**src/rtl/sata_xcvr_rst_supervisor.sv**
```systemverilog
// sata_xcvr_rst_supervisor
// Link-side supervisor for the SATA PHY transceiver reset controller.
// Drives the controller reset and waits for TX/RX ready with a timeout.
// Raises link_ready only after both readies have stayed high for a
// qualification window. Retries on timeout, on loss of readiness, or on
// a request from the link layer, and keeps a saturating count of failed
// attempts for debug.
module sata_xcvr_rst_supervisor #(
    parameter int RST_PULSE     = 8,
    parameter int READY_TIMEOUT = 100000,
    parameter int STABLE_CYCLES = 1024,
    parameter int RETRY_WIDTH   = 8
) (
    input  logic                   clock,
    input  logic                   reset,
    input  logic                   rst_req,
    input  logic                   tx_ready,
    input  logic                   rx_ready,
    output logic                   xcvr_reset,
    output logic                   link_ready,
    output logic                   timeout_evt,
    output logic                   loss_evt,
    output logic [RETRY_WIDTH-1:0] retry_cnt
);

    // Counter widths. A parameter of 1 would give a zero-width counter,
    // so such counters are kept one bit wide.
    localparam int HOLD_W   = (RST_PULSE > 1) ? $clog2(RST_PULSE) : 1;
    localparam int TIMER_W  = $clog2(READY_TIMEOUT);
    localparam int STABLE_W = (STABLE_CYCLES > 1) ? $clog2(STABLE_CYCLES) : 1;

    localparam logic [HOLD_W-1:0]   HOLD_LAST   = HOLD_W'(RST_PULSE - 1);
    localparam logic [TIMER_W-1:0]  TIMER_LAST  = TIMER_W'(READY_TIMEOUT - 1);
    localparam logic [STABLE_W-1:0] STABLE_LAST = STABLE_W'(STABLE_CYCLES - 1);

    typedef enum logic [2:0] {
        HOLD    = 3'd0,
        WAIT_TX = 3'd1,
        WAIT_RX = 3'd2,
        STABLE  = 3'd3,
        UP      = 3'd4
    } state_t;

    state_t state;
    state_t state_nxt;

    logic [HOLD_W-1:0]   hold_cnt;
    logic [HOLD_W-1:0]   hold_nxt;
    logic [TIMER_W-1:0]  timer;
    logic [TIMER_W-1:0]  timer_nxt;
    logic [STABLE_W-1:0] stable_cnt;
    logic [STABLE_W-1:0] stable_nxt;

    logic retry_inc;
    logic timeout_nxt;
    logic loss_nxt;

    logic req_q;
    logic tx_q;
    logic rx_q;

    logic timer_last;
    logic both_ready;
    logic [TIMER_W-1:0] timer_step;

    // The timer stops at its last value instead of wrapping; from there
    // the only ways out are a forward transition or the timeout itself.
    assign timer_last = (timer == TIMER_LAST);
    assign timer_step = timer_last ? timer : timer + TIMER_W'(1);
    assign both_ready = tx_q & rx_q;

    // Outputs are decoded straight from registers, never from inputs.
    assign xcvr_reset = (state == HOLD);
    assign link_ready = (state == UP);

    // Register the inputs once so every decision is taken on a registered copy.
    always_ff @(posedge clock) begin
        if (reset) begin
            req_q <= 1'b0;
            tx_q  <= 1'b0;
            rx_q  <= 1'b0;
        end else begin
            req_q <= rst_req;
            tx_q  <= tx_ready;
            rx_q  <= rx_ready;
        end
    end

    // Next-state and counter decode; a link-layer request overrides all progress.
    always_comb begin
        state_nxt   = state;
        hold_nxt    = hold_cnt;
        timer_nxt   = timer;
        stable_nxt  = stable_cnt;
        retry_inc   = 1'b0;
        timeout_nxt = 1'b0;
        loss_nxt    = 1'b0;

        if (req_q) begin
            state_nxt = HOLD;
            hold_nxt  = '0;
        end else begin
            case (state)
                HOLD: begin
                    if (hold_cnt == HOLD_LAST) begin
                        state_nxt = WAIT_TX;
                        timer_nxt = '0;
                    end else begin
                        hold_nxt = hold_cnt + HOLD_W'(1);
                    end
                end

                WAIT_TX: begin
                    timer_nxt = timer_step;
                    if (tx_q) begin
                        state_nxt = WAIT_RX;
                    end else if (timer_last) begin
                        state_nxt   = HOLD;
                        hold_nxt    = '0;
                        timeout_nxt = 1'b1;
                        retry_inc   = 1'b1;
                    end
                end

                WAIT_RX: begin
                    timer_nxt = timer_step;
                    if (!tx_q) begin
                        state_nxt = HOLD;
                        hold_nxt  = '0;
                        retry_inc = 1'b1;
                    end else if (rx_q) begin
                        state_nxt  = STABLE;
                        stable_nxt = '0;
                    end else if (timer_last) begin
                        state_nxt   = HOLD;
                        hold_nxt    = '0;
                        timeout_nxt = 1'b1;
                        retry_inc   = 1'b1;
                    end
                end

                STABLE: begin
                    if (!both_ready) begin
                        state_nxt = WAIT_TX;
                        timer_nxt = '0;
                    end else if (stable_cnt == STABLE_LAST) begin
                        state_nxt = UP;
                    end else begin
                        stable_nxt = stable_cnt + STABLE_W'(1);
                    end
                end

                UP: begin
                    if (!both_ready) begin
                        state_nxt = HOLD;
                        hold_nxt  = '0;
                        loss_nxt  = 1'b1;
                        retry_inc = 1'b1;
                    end
                end

                default: begin
                    state_nxt = HOLD;
                    hold_nxt  = '0;
                end
            endcase
        end
    end

    // State, counters and event pulses; events line up with the first HOLD cycle.
    always_ff @(posedge clock) begin
        if (reset) begin
            state       <= HOLD;
            hold_cnt    <= '0;
            timer       <= '0;
            stable_cnt  <= '0;
            timeout_evt <= 1'b0;
            loss_evt    <= 1'b0;
        end else begin
            state       <= state_nxt;
            hold_cnt    <= hold_nxt;
            timer       <= timer_nxt;
            stable_cnt  <= stable_nxt;
            timeout_evt <= timeout_nxt;
            loss_evt    <= loss_nxt;
        end
    end

    // Saturating retry counter; only the system reset clears it.
    always_ff @(posedge clock) begin
        if (reset) begin
            retry_cnt <= '0;
        end else if (retry_inc && (retry_cnt != {RETRY_WIDTH{1'b1}})) begin
            retry_cnt <= retry_cnt + RETRY_WIDTH'(1);
        end
    end

endmodule

```
**config.mk**
```make
export PLATFORM = asap7
export DESIGN_NAME = sata_xcvr_rst_supervisor
export DESIGN_NICKNAME = d
export VERILOG_FILES = /design/src/rtl/sata_xcvr_rst_supervisor.sv
export SDC_FILE = /design/constraint.sdc
export NUM_CORES = 1
export LEC_CHECK = 0
export ABC_CLOCK_PERIOD_IN_PS = 280
export BUFFER_PORTS_ARGS = -buffer_cell BUFx2_ASAP7_75t_R
export CORE_MARGIN = 1
export CORE_UTILIZATION = 60
export CORNER = BC
export CTS_BUF_LIST = BUFx4_ASAP7_75t_R BUFx8_ASAP7_75t_R
export DETAILED_ROUTE_END_ITERATION = 7
export PLACE_DENSITY_LB_ADDON = 0.3
export SYNTH_ARGS = -nofsm -noshare
export SYNTH_HDL_FRONTEND = slang
export SYNTH_SLANG_ARGS = --single-unit
```
**constraint.sdc**
```tcl
# times in ps, capacitances in fF
create_clock -name clock -period 280 [get_ports clock]
set_input_delay 56 -clock clock [delete_from_list [all_inputs] [get_ports clock]]
set_output_delay 56 -clock clock [all_outputs]
set_load 10 [all_outputs]
```
==> impl_metrics.yaml, run 1 <==
routing:
  drc: 0
  wl_um: 610
  drt_iter0_markers: 36
  wl_per_cell_um: 1.62
  avgViaCountPerCell: 7.28
  ant_nets: 0
  drtPass1Iterations: 2
  via_count: 2744
critical_path:
  cpPeakStageDelay_ps: 61
  crit_chain: "AND2x2, NAND2x1, INVx1, BUFx2"
  reg2reg_slack_ps: 40
  cp_max_fo: 10
  r2r-end: "timer[16]"
  crit_path_end_kind: "primary output"
  r2r_cells: 6
  reg2reg_from: "timer[4]"
  critPathTopFamily: "flip-flops"
  cp.arrival_ps: 202
  crit_buf_inv: 2
  startpoint_type: "register"
  crit_path_top_delay_cell: "DFFHQNx1"
  critPathKind: "register to primary output"
  cp.required_ps: 224
timing:
  setup_viol: 0
  worst_slew_pin_slew_ps: 71.9
  finalCritPeriodShare_pct: 92.0
  fin_setup_tns_ps: 0
  fin_skew_ps: 2.39
  slew_violations: 0
  clock.fmax_ghz: 3.88
  finalHoldViolCount: 0
  fin_crit_ps: 258
  setup_slack_ps: 22.3
  max_slew_margin_pct: 77.5
  rsz0062_at_grt: "no"
hold_path:
  hold_path.class: "input port to register"
  hold_depth: 2
  min_to: "rx_q"
  hp-start: "rx_ready"
cts:
  cts_sinks: 46
  clk_path_buf_depth: 2
  cts_setup_buffers: 0
  cts_root_buf: "BUFx4"
  cts_tree: "done"
  path_clk_slew_ps: 20
  ctsHoldBuffers: 0
  htreeDepth: 2
  insertion_delay_ps: 43
  ctsResizeCount: 0
  numCtsBuffers: 5
die:
  initial_core_util_pct: 62.6
  fp.dieW_um: 9.86
  dieArea_sq_um: 97.1
  dieHeight_um: 9.86
  ios: 17
  fp-row-count: 28
  core-area_sq_um: 59.2
cells_and_area:
  nets: 325
  syn_to_final_growth_pct: 8.03
  final_cell_mix: "46 x DFFHQNx1, 41 x INVx1, 26 x AO21x1"
  diodes: 0
  final_common_cell: "DFFHQNx1"
  fill_cells: 317
  drive_above_1_share_pct: 27.1
placement:
  portBuffers: 16
  dp_slack_ps: 40.5
  dpl.hpwl_um: 448
  place.gp.congestion: 0.544
power:
  leakage_nw: 25.2
  worst_ir_drop_vdd_uv: 2620
  power_density_nw_per_um2: 9880
yosys:
  yosys.area_share.simple_pct: 30.7
  synth_comb_area_leader: "simple AND/OR/NAND/NOR gates"
  ys.warnings.count: 1
  synth_ff_type: "DFFHQNx1"
  syn-instance-count: 305
  synth_compound_area_share_pct: 23.1
  synth_seq_area_share_pct: 36.2
  synth-xor-area-share_pct: 2.60
  ys_async_sr_fraction_pct: 0
  yosys.cell_types.count: 32
  syn_nets: 310
  synthAdderAreaFrac_pct: 0
  postSynthAreaPerCell_sq_um: 0.121
  synth_area_sq_um: 37.0
  ys_ff_latch: 46
global_route:
  grt_use_total_pct: 7.89
  grt_remaining_overflow: 0
  grt_max_degree: 19
  grt_pass1_vias: 2458
  grt_pass1_wl_mm: 1.04
run_status:
  status: "complete, no violations"
run:
  max-cap-violations: 0
==> layer usage <==
metal | global-route usage (%) | vias to the layer above | wire [um]
M7 | 0 | - | 0
M6 | 0 | 0 | 0
M5 | 2.25 | 0 | 12
M4 | 2.33 | 18 | 50
M3 | 15.7 | 125 | 299
M2 | 18.0 | 1492 | 248
M1 | - | 1109 | -
==> Yosys cell counts, types with 2 or more instances <==
| library cell | instances | share of area [%] |
|---|---|---|
| AND2x2 | 20 | 4.7 |
| AO21x1 | 26 | 6.1 |
| AND5x1 | 3 | 0.94 |
| OAI21x1 | 8 | 2.5 |
| XNOR2x2 | 2 | 0.87 |
| AO221x1 | 3 | 1.2 |
| OA211x2 | 15 | 4.7 |
| OR3x1 | 18 | 4.3 |
| AO22x1 | 4 | 1.4 |
| OR5x1 | 5 | 1.6 |
| NAND2x1 | 15 | 3.5 |
| AOI21x1 | 8 | 2.5 |
| BUFx2 | 12 | 2.4 |
| DFFHQNx1 | 46 | 36 |
| OR4x1 | 9 | 2.5 |
| NOR2x1 | 9 | 2.1 |
| XOR2x2 | 4 | 1.7 |
| OA21x2 | 7 | 1.9 |
| AND4x1 | 11 | 3.0 |
| AND3x1 | 23 | 5.4 |
| INVx1 | 41 | 4.8 |
| OR2x2 | 6 | 1.4 |
==> layout make-up <==
| type | count | area (sq um) | area share (%) |
|---|---|---|---|
| Multi-Input combinational cell | 205 | 20.9 | 52.2 |
| Clock inverter | 3 | 0.190 | 0.474 |
| Timing Repair Buffer | 21 | 1.60 | 4.01 |
| Tap cell | 56 | 1.63 | 4.08 |
| Inverter | 41 | 1.79 | 4.48 |
| Clock buffer | 5 | 0.510 | 1.28 |
| Sequential cell | 46 | 13.4 | 33.5 |
==> power by group <==
part	switching [mW]	internal [mW]	leakage, nW	total (mW)
registers	0.00360	0.248	7.57	0.251
logic	0.00775	0.00636	17.1	0.0141
clock network	0.0828	0.0474	0.495	0.130
total	0.0942	0.301	25.2	0.395
==> through the flow <==
| step | utilization (%) | hold slack (ps) | cell area, sq um | total power [mW] | instances |
|---|---|---|---|---|---|
| after floorplan | - | 36.6 | 37.0 | 0.273 | 305 |
| after global placement | 66.4 | 38.1 | 39.3 | 0.275 | 369 |
| after detailed placement | 66.4 | 38.3 | 39.3 | 0.275 | 369 |
| after CTS | 67.6 | 21.9 | 40.0 | 0.397 | 377 |
| after global routing | 67.6 | 20.3 | 40.0 | 0.403 | 377 |
| final | 67.6 | 22.2 | 40.0 | 0.395 | 377 |
==> logic make-up after synthesis <==
family	Yosys count
flops	46
xor+xnor	6
compound gates	77
buf+inv	54
simple gates	122
==> worst max path at each step <==
stage          startpoint    endpoint  depth (start not counted)
6_report         state[1]  xcvr_reset                          4
5_1_grt          state[1]  xcvr_reset                          4
3_5_place_dp     timer[4]   timer[16]                          6
2_1_floorplan    state[1]    state[0]                          9
3_3_place_gp     timer[4]   timer[16]                          6
4_1_cts          state[1]  xcvr_reset                          4
==> flip-flops by register name, summed over array words and instances (netlist names) <==
| name | count |
|---|---|
| hold_cnt | 3 |
| loss_evt | 1 |
| req_q | 1 |
| retry_cnt | 8 |
| rx_q | 1 |
| stable_cnt | 10 |
| state | 3 |
| timeout_evt | 1 |
| timer | 17 |
| tx_q | 1 |
No activity file was read; power rests on OpenSTA's default activity.
==> inputs of run 2 (changes only) <==
==> constraint.sdc (replaced) <==
# times in ps, capacitances in fF
create_clock -name clock -period 280 [get_ports clock]
set_input_delay 14 -clock clock [delete_from_list [all_inputs] [get_ports clock]]
set_output_delay 14 -clock clock [all_outputs]
set_load 10 [all_outputs]
==> impl_metrics.yaml, run 2 (synthesis results as in run 1) <==
run_status:
  status: "complete, no violations"
cts:
  cts_tree: "done"
  cts_sinks: 46
  htreeDepth: 2
  cts_root_buf: "BUFx4"
  numCtsBuffers: 5
  cts_setup_buffers: 0
  clk_path_buf_depth: 2
  ctsResizeCount: 0
  path_clk_slew_ps: 20
  insertion_delay_ps: 43
cells_and_area:
  postLayoutCellArea_sq_um: 40.6
  syn_to_final_growth_pct: 9.61
  fill_cells: 305
  regMostFlops: "timer"
  reg_top3: "timer: 17 flops, stable_cnt: 10 flops, retry_cnt: 8 flops"
  diodes: 0
  final_common_cell: "DFFHQNx1"
  nets: 332
  drive_above_1_share_pct: 28.7
  final_cells: 384
  largest_reg_flops: 17
  final_cell_mix: "46 x DFFHQNx1, 41 x INVx1, 26 x AO21x1"
timing:
  slew_violations: 0
  fin_crit_ps: 241
  hold_ws_ps: 3.61
  fin_skew_ps: 2.87
  finalHoldViolCount: 0
  max_slew_margin_pct: 68.1
  setup_viol: 0
  clock.fmax_ghz: 4.15
  worst_slew_pin_slew_ps: 102
  rsz0062_at_grt: "no"
  finalCritPeriodShare_pct: 86.0
  fin_setup_tns_ps: 0
critical_path:
  cp_max_fo: 5
  cpMostUsedCell: "OR5x1"
  crit_chain: "OR5x1, OR5x1, OR3x1, OR3x2, OA211x2, AO21x2"
  critPathTopFamily: "simple AND/OR/NAND/NOR gates"
  crit_path_top_delay_cell: "DFFHQNx1"
  crit_path_start: "timer[4]"
  reg2reg_slack_ps: 39
  r2r-end: "timer[16]"
  cp.required_ps: 322
  cp.arrival_ps: 282
  startpoint_type: "register"
  crit_buf_inv: 0
  cpPeakStageDelay_ps: 47
  reg2reg_from: "timer[4]"
  r2r_cells: 6
  critPathKind: "register to register"
  crit_path_end_kind: "register"
die:
  fp.dieW_um: 9.86
  dieHeight_um: 9.86
  initial_core_util_pct: 62.6
  core-area_sq_um: 59.2
  dieArea_sq_um: 97.1
  fp-row-count: 28
  ios: 17
hold_path:
  min_to: "stable_cnt[0]"
  hp-start: "reset"
  hold_path.class: "input port to register"
  hold_depth: 4
power:
  worst_ir_drop_vdd_uv: 2800
  leakage_nw: 25.6
  power_density_nw_per_um2: 10100
  p_total_mw: 0.409
placement:
  dpl.hpwl_um: 445
  portBuffers: 16
  placed_area_sq_um: 39.2
  placed_cells: 368
  place.gp.congestion: 0.532
global_route:
  grt_use_total_pct: 8.04
  grt_pass1_vias: 2537
  grt_pass1_wl_mm: 1.06
  grt_remaining_overflow: 0
  grt_max_degree: 21
routing:
  drc: 0
  wirelength_m2_um: 266
  wl_per_cell_um: 1.63
  ant_nets: 0
  drtPass1Iterations: 4
  avgViaCountPerCell: 7.15
  drt_iter0_markers: 54
  wl_m3_um: 302
  via_count: 2745
  m4WireLength_um: 44
  wl_um: 627
run:
  max-cap-violations: 0
run 2: cell types whose count changed in the layout (fill, tap and decap cells not counted):
cell   delta
BUFx2     +8
BUFx3     -1
INVx2     -2
BUFx4     +2
run 2: area by class of cell:
type | count | area (sq um) | area share, %
tap | 56 | 1.63 | 4.02
clock buffer | 7 | 0.714 | 1.76
inverter | 41 | 1.79 | 4.42
clock inverter | 1 | 0.0729 | 0.180
timing repair buffer | 28 | 2.10 | 5.17
multi-input combinational | 205 | 20.9 | 51.4
sequential | 46 | 13.4 | 33.0
run 2: worst max path at each step:
stage / endpoint / slack [ps] / depth (start not counted)
finish: timer[16] / 39 / 6
global route: timer[16] / 35 / 6
CTS: timer[16] / 41 / 6
detailed placement: timer[16] / 39 / 6
global placement: timer[16] / 43 / 6
floorplan: state[0] / 43 / 9
run 2: what timing repair did:
item                                    CTS  global route
hold buffers                              8             0
hold endpoints to repair                  7             0
endpoints found under the setup margin    0             0
run 2: layer usage:
metal	share of wire, %	track usage, %	up-vias
M1	-	-	1123
M2	42	19.4	1492
M3	48	15.4	112
M4	7.0	1.96	18
M5	2.1	2.25	0
M6	0	0	0
M7	0	0	-
run 2: through the flow:
stage / setup WS [ps] / util, %
6_report: 39.2 / 68.6
4_1_cts: 40.8 / 68.6
3_5_place_dp: 38.8 / 66.3
3_3_place_gp: 43.2 / 66.3
5_1_grt: 35.2 / 68.6
2_1_floorplan: 42.6 / -
run 2: worst register-to-register path, stage by stage (launching register included):
cell      delay [ps]
DFFHQNx1          47
OR5x1             47
OR5x1             45
OR3x1             30
OR3x2             30
OA211x2           24
AO21x2            18
run 2: where the power goes:
part | internal (mW) | switching, mW | leakage (nW)
logic | 0.00795 | 0.00832 | 17.4
registers | 0.248 | 0.00351 | 7.57
clock network | 0.0617 | 0.0794 | 0.582
total | 0.317 | 0.0913 | 25.6
==> inputs of run 3 (changes only) <==
- CTS_BUF_LIST: BUFx4_ASAP7_75t_R BUFx8_ASAP7_75t_R -> default
==> impl_metrics.yaml, run 3 (synthesis results as in run 1) <==
run_status:
  status: "complete, no violations"
cts:
  ctsResizeCount: 0
  cts_sinks: 46
  cts_root_buf: "BUFx2"
  path_clk_slew_ps: 30
  insertion_delay_ps: 41
  clk_path_buf_depth: 2
  numCtsBuffers: 5
  cts_tree: "done"
  htreeDepth: 2
global_route:
  grt_remaining_overflow: 0
  grt_pass1_vias: 2526
  grt_max_degree: 21
  grt_pass1_wl_mm: 1.06
  grt_use_total_pct: 8.01
cells_and_area:
  final-seq-area_sq_um: 13.4
  fin_util_pct: 68.3
  drive_above_1_share_pct: 28.9
  multiInputGateArea_sq_um: 20.9
  fill_cells: 305
  regMostFlops: "timer"
  final_cell_mix: "46 x DFFHQNx1, 41 x INVx1, 32 x BUFx2"
  largest_reg_flops: 17
  syn_to_final_growth_pct: 9.25
  nets: 333
  reg_top3: "timer: 17 flops, stable_cnt: 10 flops, retry_cnt: 8 flops"
  final_common_cell: "DFFHQNx1"
  diodes: 0
critical_path:
  critPathTopFamily: "simple AND/OR/NAND/NOR gates"
  startpoint_type: "register"
  cpPeakStageDelay_ps: 49
  cp.arrival_ps: 283
  crit_path_top_delay_cell: "DFFHQNx1"
  cp_max_fo: 5
  cp.required_ps: 322
  crit_chain: "OR5x1, OR5x1, OR3x1, OR3x2, OA211x2, AO21x2"
  critPathKind: "register to register"
  cpMostUsedCell: "OR5x1"
  crit_buf_inv: 0
  crit_path_end_kind: "register"
routing:
  wl_um: 619
  wl_per_cell_um: 1.61
  drtPass1Iterations: 3
  via_count: 2732
  avgViaCountPerCell: 7.10
  drc: 0
  drt_iter0_markers: 65
  ant_nets: 0
power:
  leakage_nw: 25.4
  power_density_nw_per_um2: 9460
  worst_ir_drop_vdd_uv: 2450
placement:
  place.gp.congestion: 0.532
  portBuffers: 16
  dpl.hpwl_um: 445
timing:
  setup_viol: 0
  finalCritPeriodShare_pct: 86.1
  slew_violations: 0
  clock.fmax_ghz: 4.15
  max_slew_margin_pct: 68.4
  fin_crit_ps: 241
  fin_setup_tns_ps: 0
  fin_skew_ps: 3.97
  finalHoldViolCount: 0
  worst_slew_pin_slew_ps: 101
  rsz0062_at_grt: "no"
die:
  ios: 17
  initial_core_util_pct: 62.6
  fp-row-count: 28
  dieArea_sq_um: 97.1
  fp.dieW_um: 9.86
  core-area_sq_um: 59.2
  dieHeight_um: 9.86
hold_path:
  hold_path.class: "input port to register"
run:
  max-cap-violations: 0
-- run 3: cell types whose count changed in the layout (fill, tap and decap cells not counted), sizes merged --
cell  change
BUF       +1
-- run 3: layout make-up --
| class | instances | share of cell area (%) |
|---|---|---|
| Inverter | 41 | 4.43 |
| Sequential cell | 46 | 33.2 |
| Clock buffer | 7 | 1.26 |
| Multi-Input combinational cell | 205 | 51.6 |
| Clock inverter | 1 | 0.180 |
| Timing Repair Buffer | 29 | 5.37 |
| Tap cell | 56 | 4.04 |
-- run 3: worst paths after layout --
path                   endpoint  slack (ps)           from  depth (start not counted)
setup / recovery      timer[16]          39       timer[4]                          6
hold / removal            req_q           5        rst_req                          4
setup reg to reg      timer[16]          39       timer[4]                          6
hold reg to reg   stable_cnt[9]          40  stable_cnt[9]                          1
-- run 3: per-layer routing --
metal	global-route usage, %	routed length (um)	share of wire (%)	vias up
M1	-	-	-	1125
M2	19.6	272	44	1487
M3	15.2	294	47	103
M4	2.08	39	6.3	17
M5	2.12	12	1.9	0
M6	0	0	0	0
M7	0	0	0	-
-- run 3: worst reg2reg max path, stage delays in order (launching register included) --
cell	delay [ps]
DFFHQNx1	49
OR5x1	46
OR5x1	45
OR3x1	31
OR3x2	30
OA211x2	24
AO21x2	18
-- run 3: timing repair --
| item | CTS | global route |
|---|---|---|
| setup buffers | 0 | 0 |
| hold endpoints to repair | 7 | 0 |
| hold buffers | 9 | 0 |
-- run 3: stage by stage --
step                cells  hold WS [ps]  total power [mW]  area (sq um)  setup WS, ps
global placement      368          27.7             0.274          39.2          43.2
CTS                   385          5.30             0.383          40.5          40.9
floorplan             305          16.2             0.273          37.0          42.6
finish                385          5.36             0.383          40.5          38.8
global route          385          3.89             0.390          40.5          33.2
detailed placement    368          28.1             0.275          39.2          38.8
-- run 3: report_power, final --
group	switching [mW]	total (mW)	internal [mW]
combinational	0.00830	0.0165	0.00818
clock	0.0798	0.115	0.0354
sequential	0.00348	0.251	0.248
total	0.0916	0.383	0.291
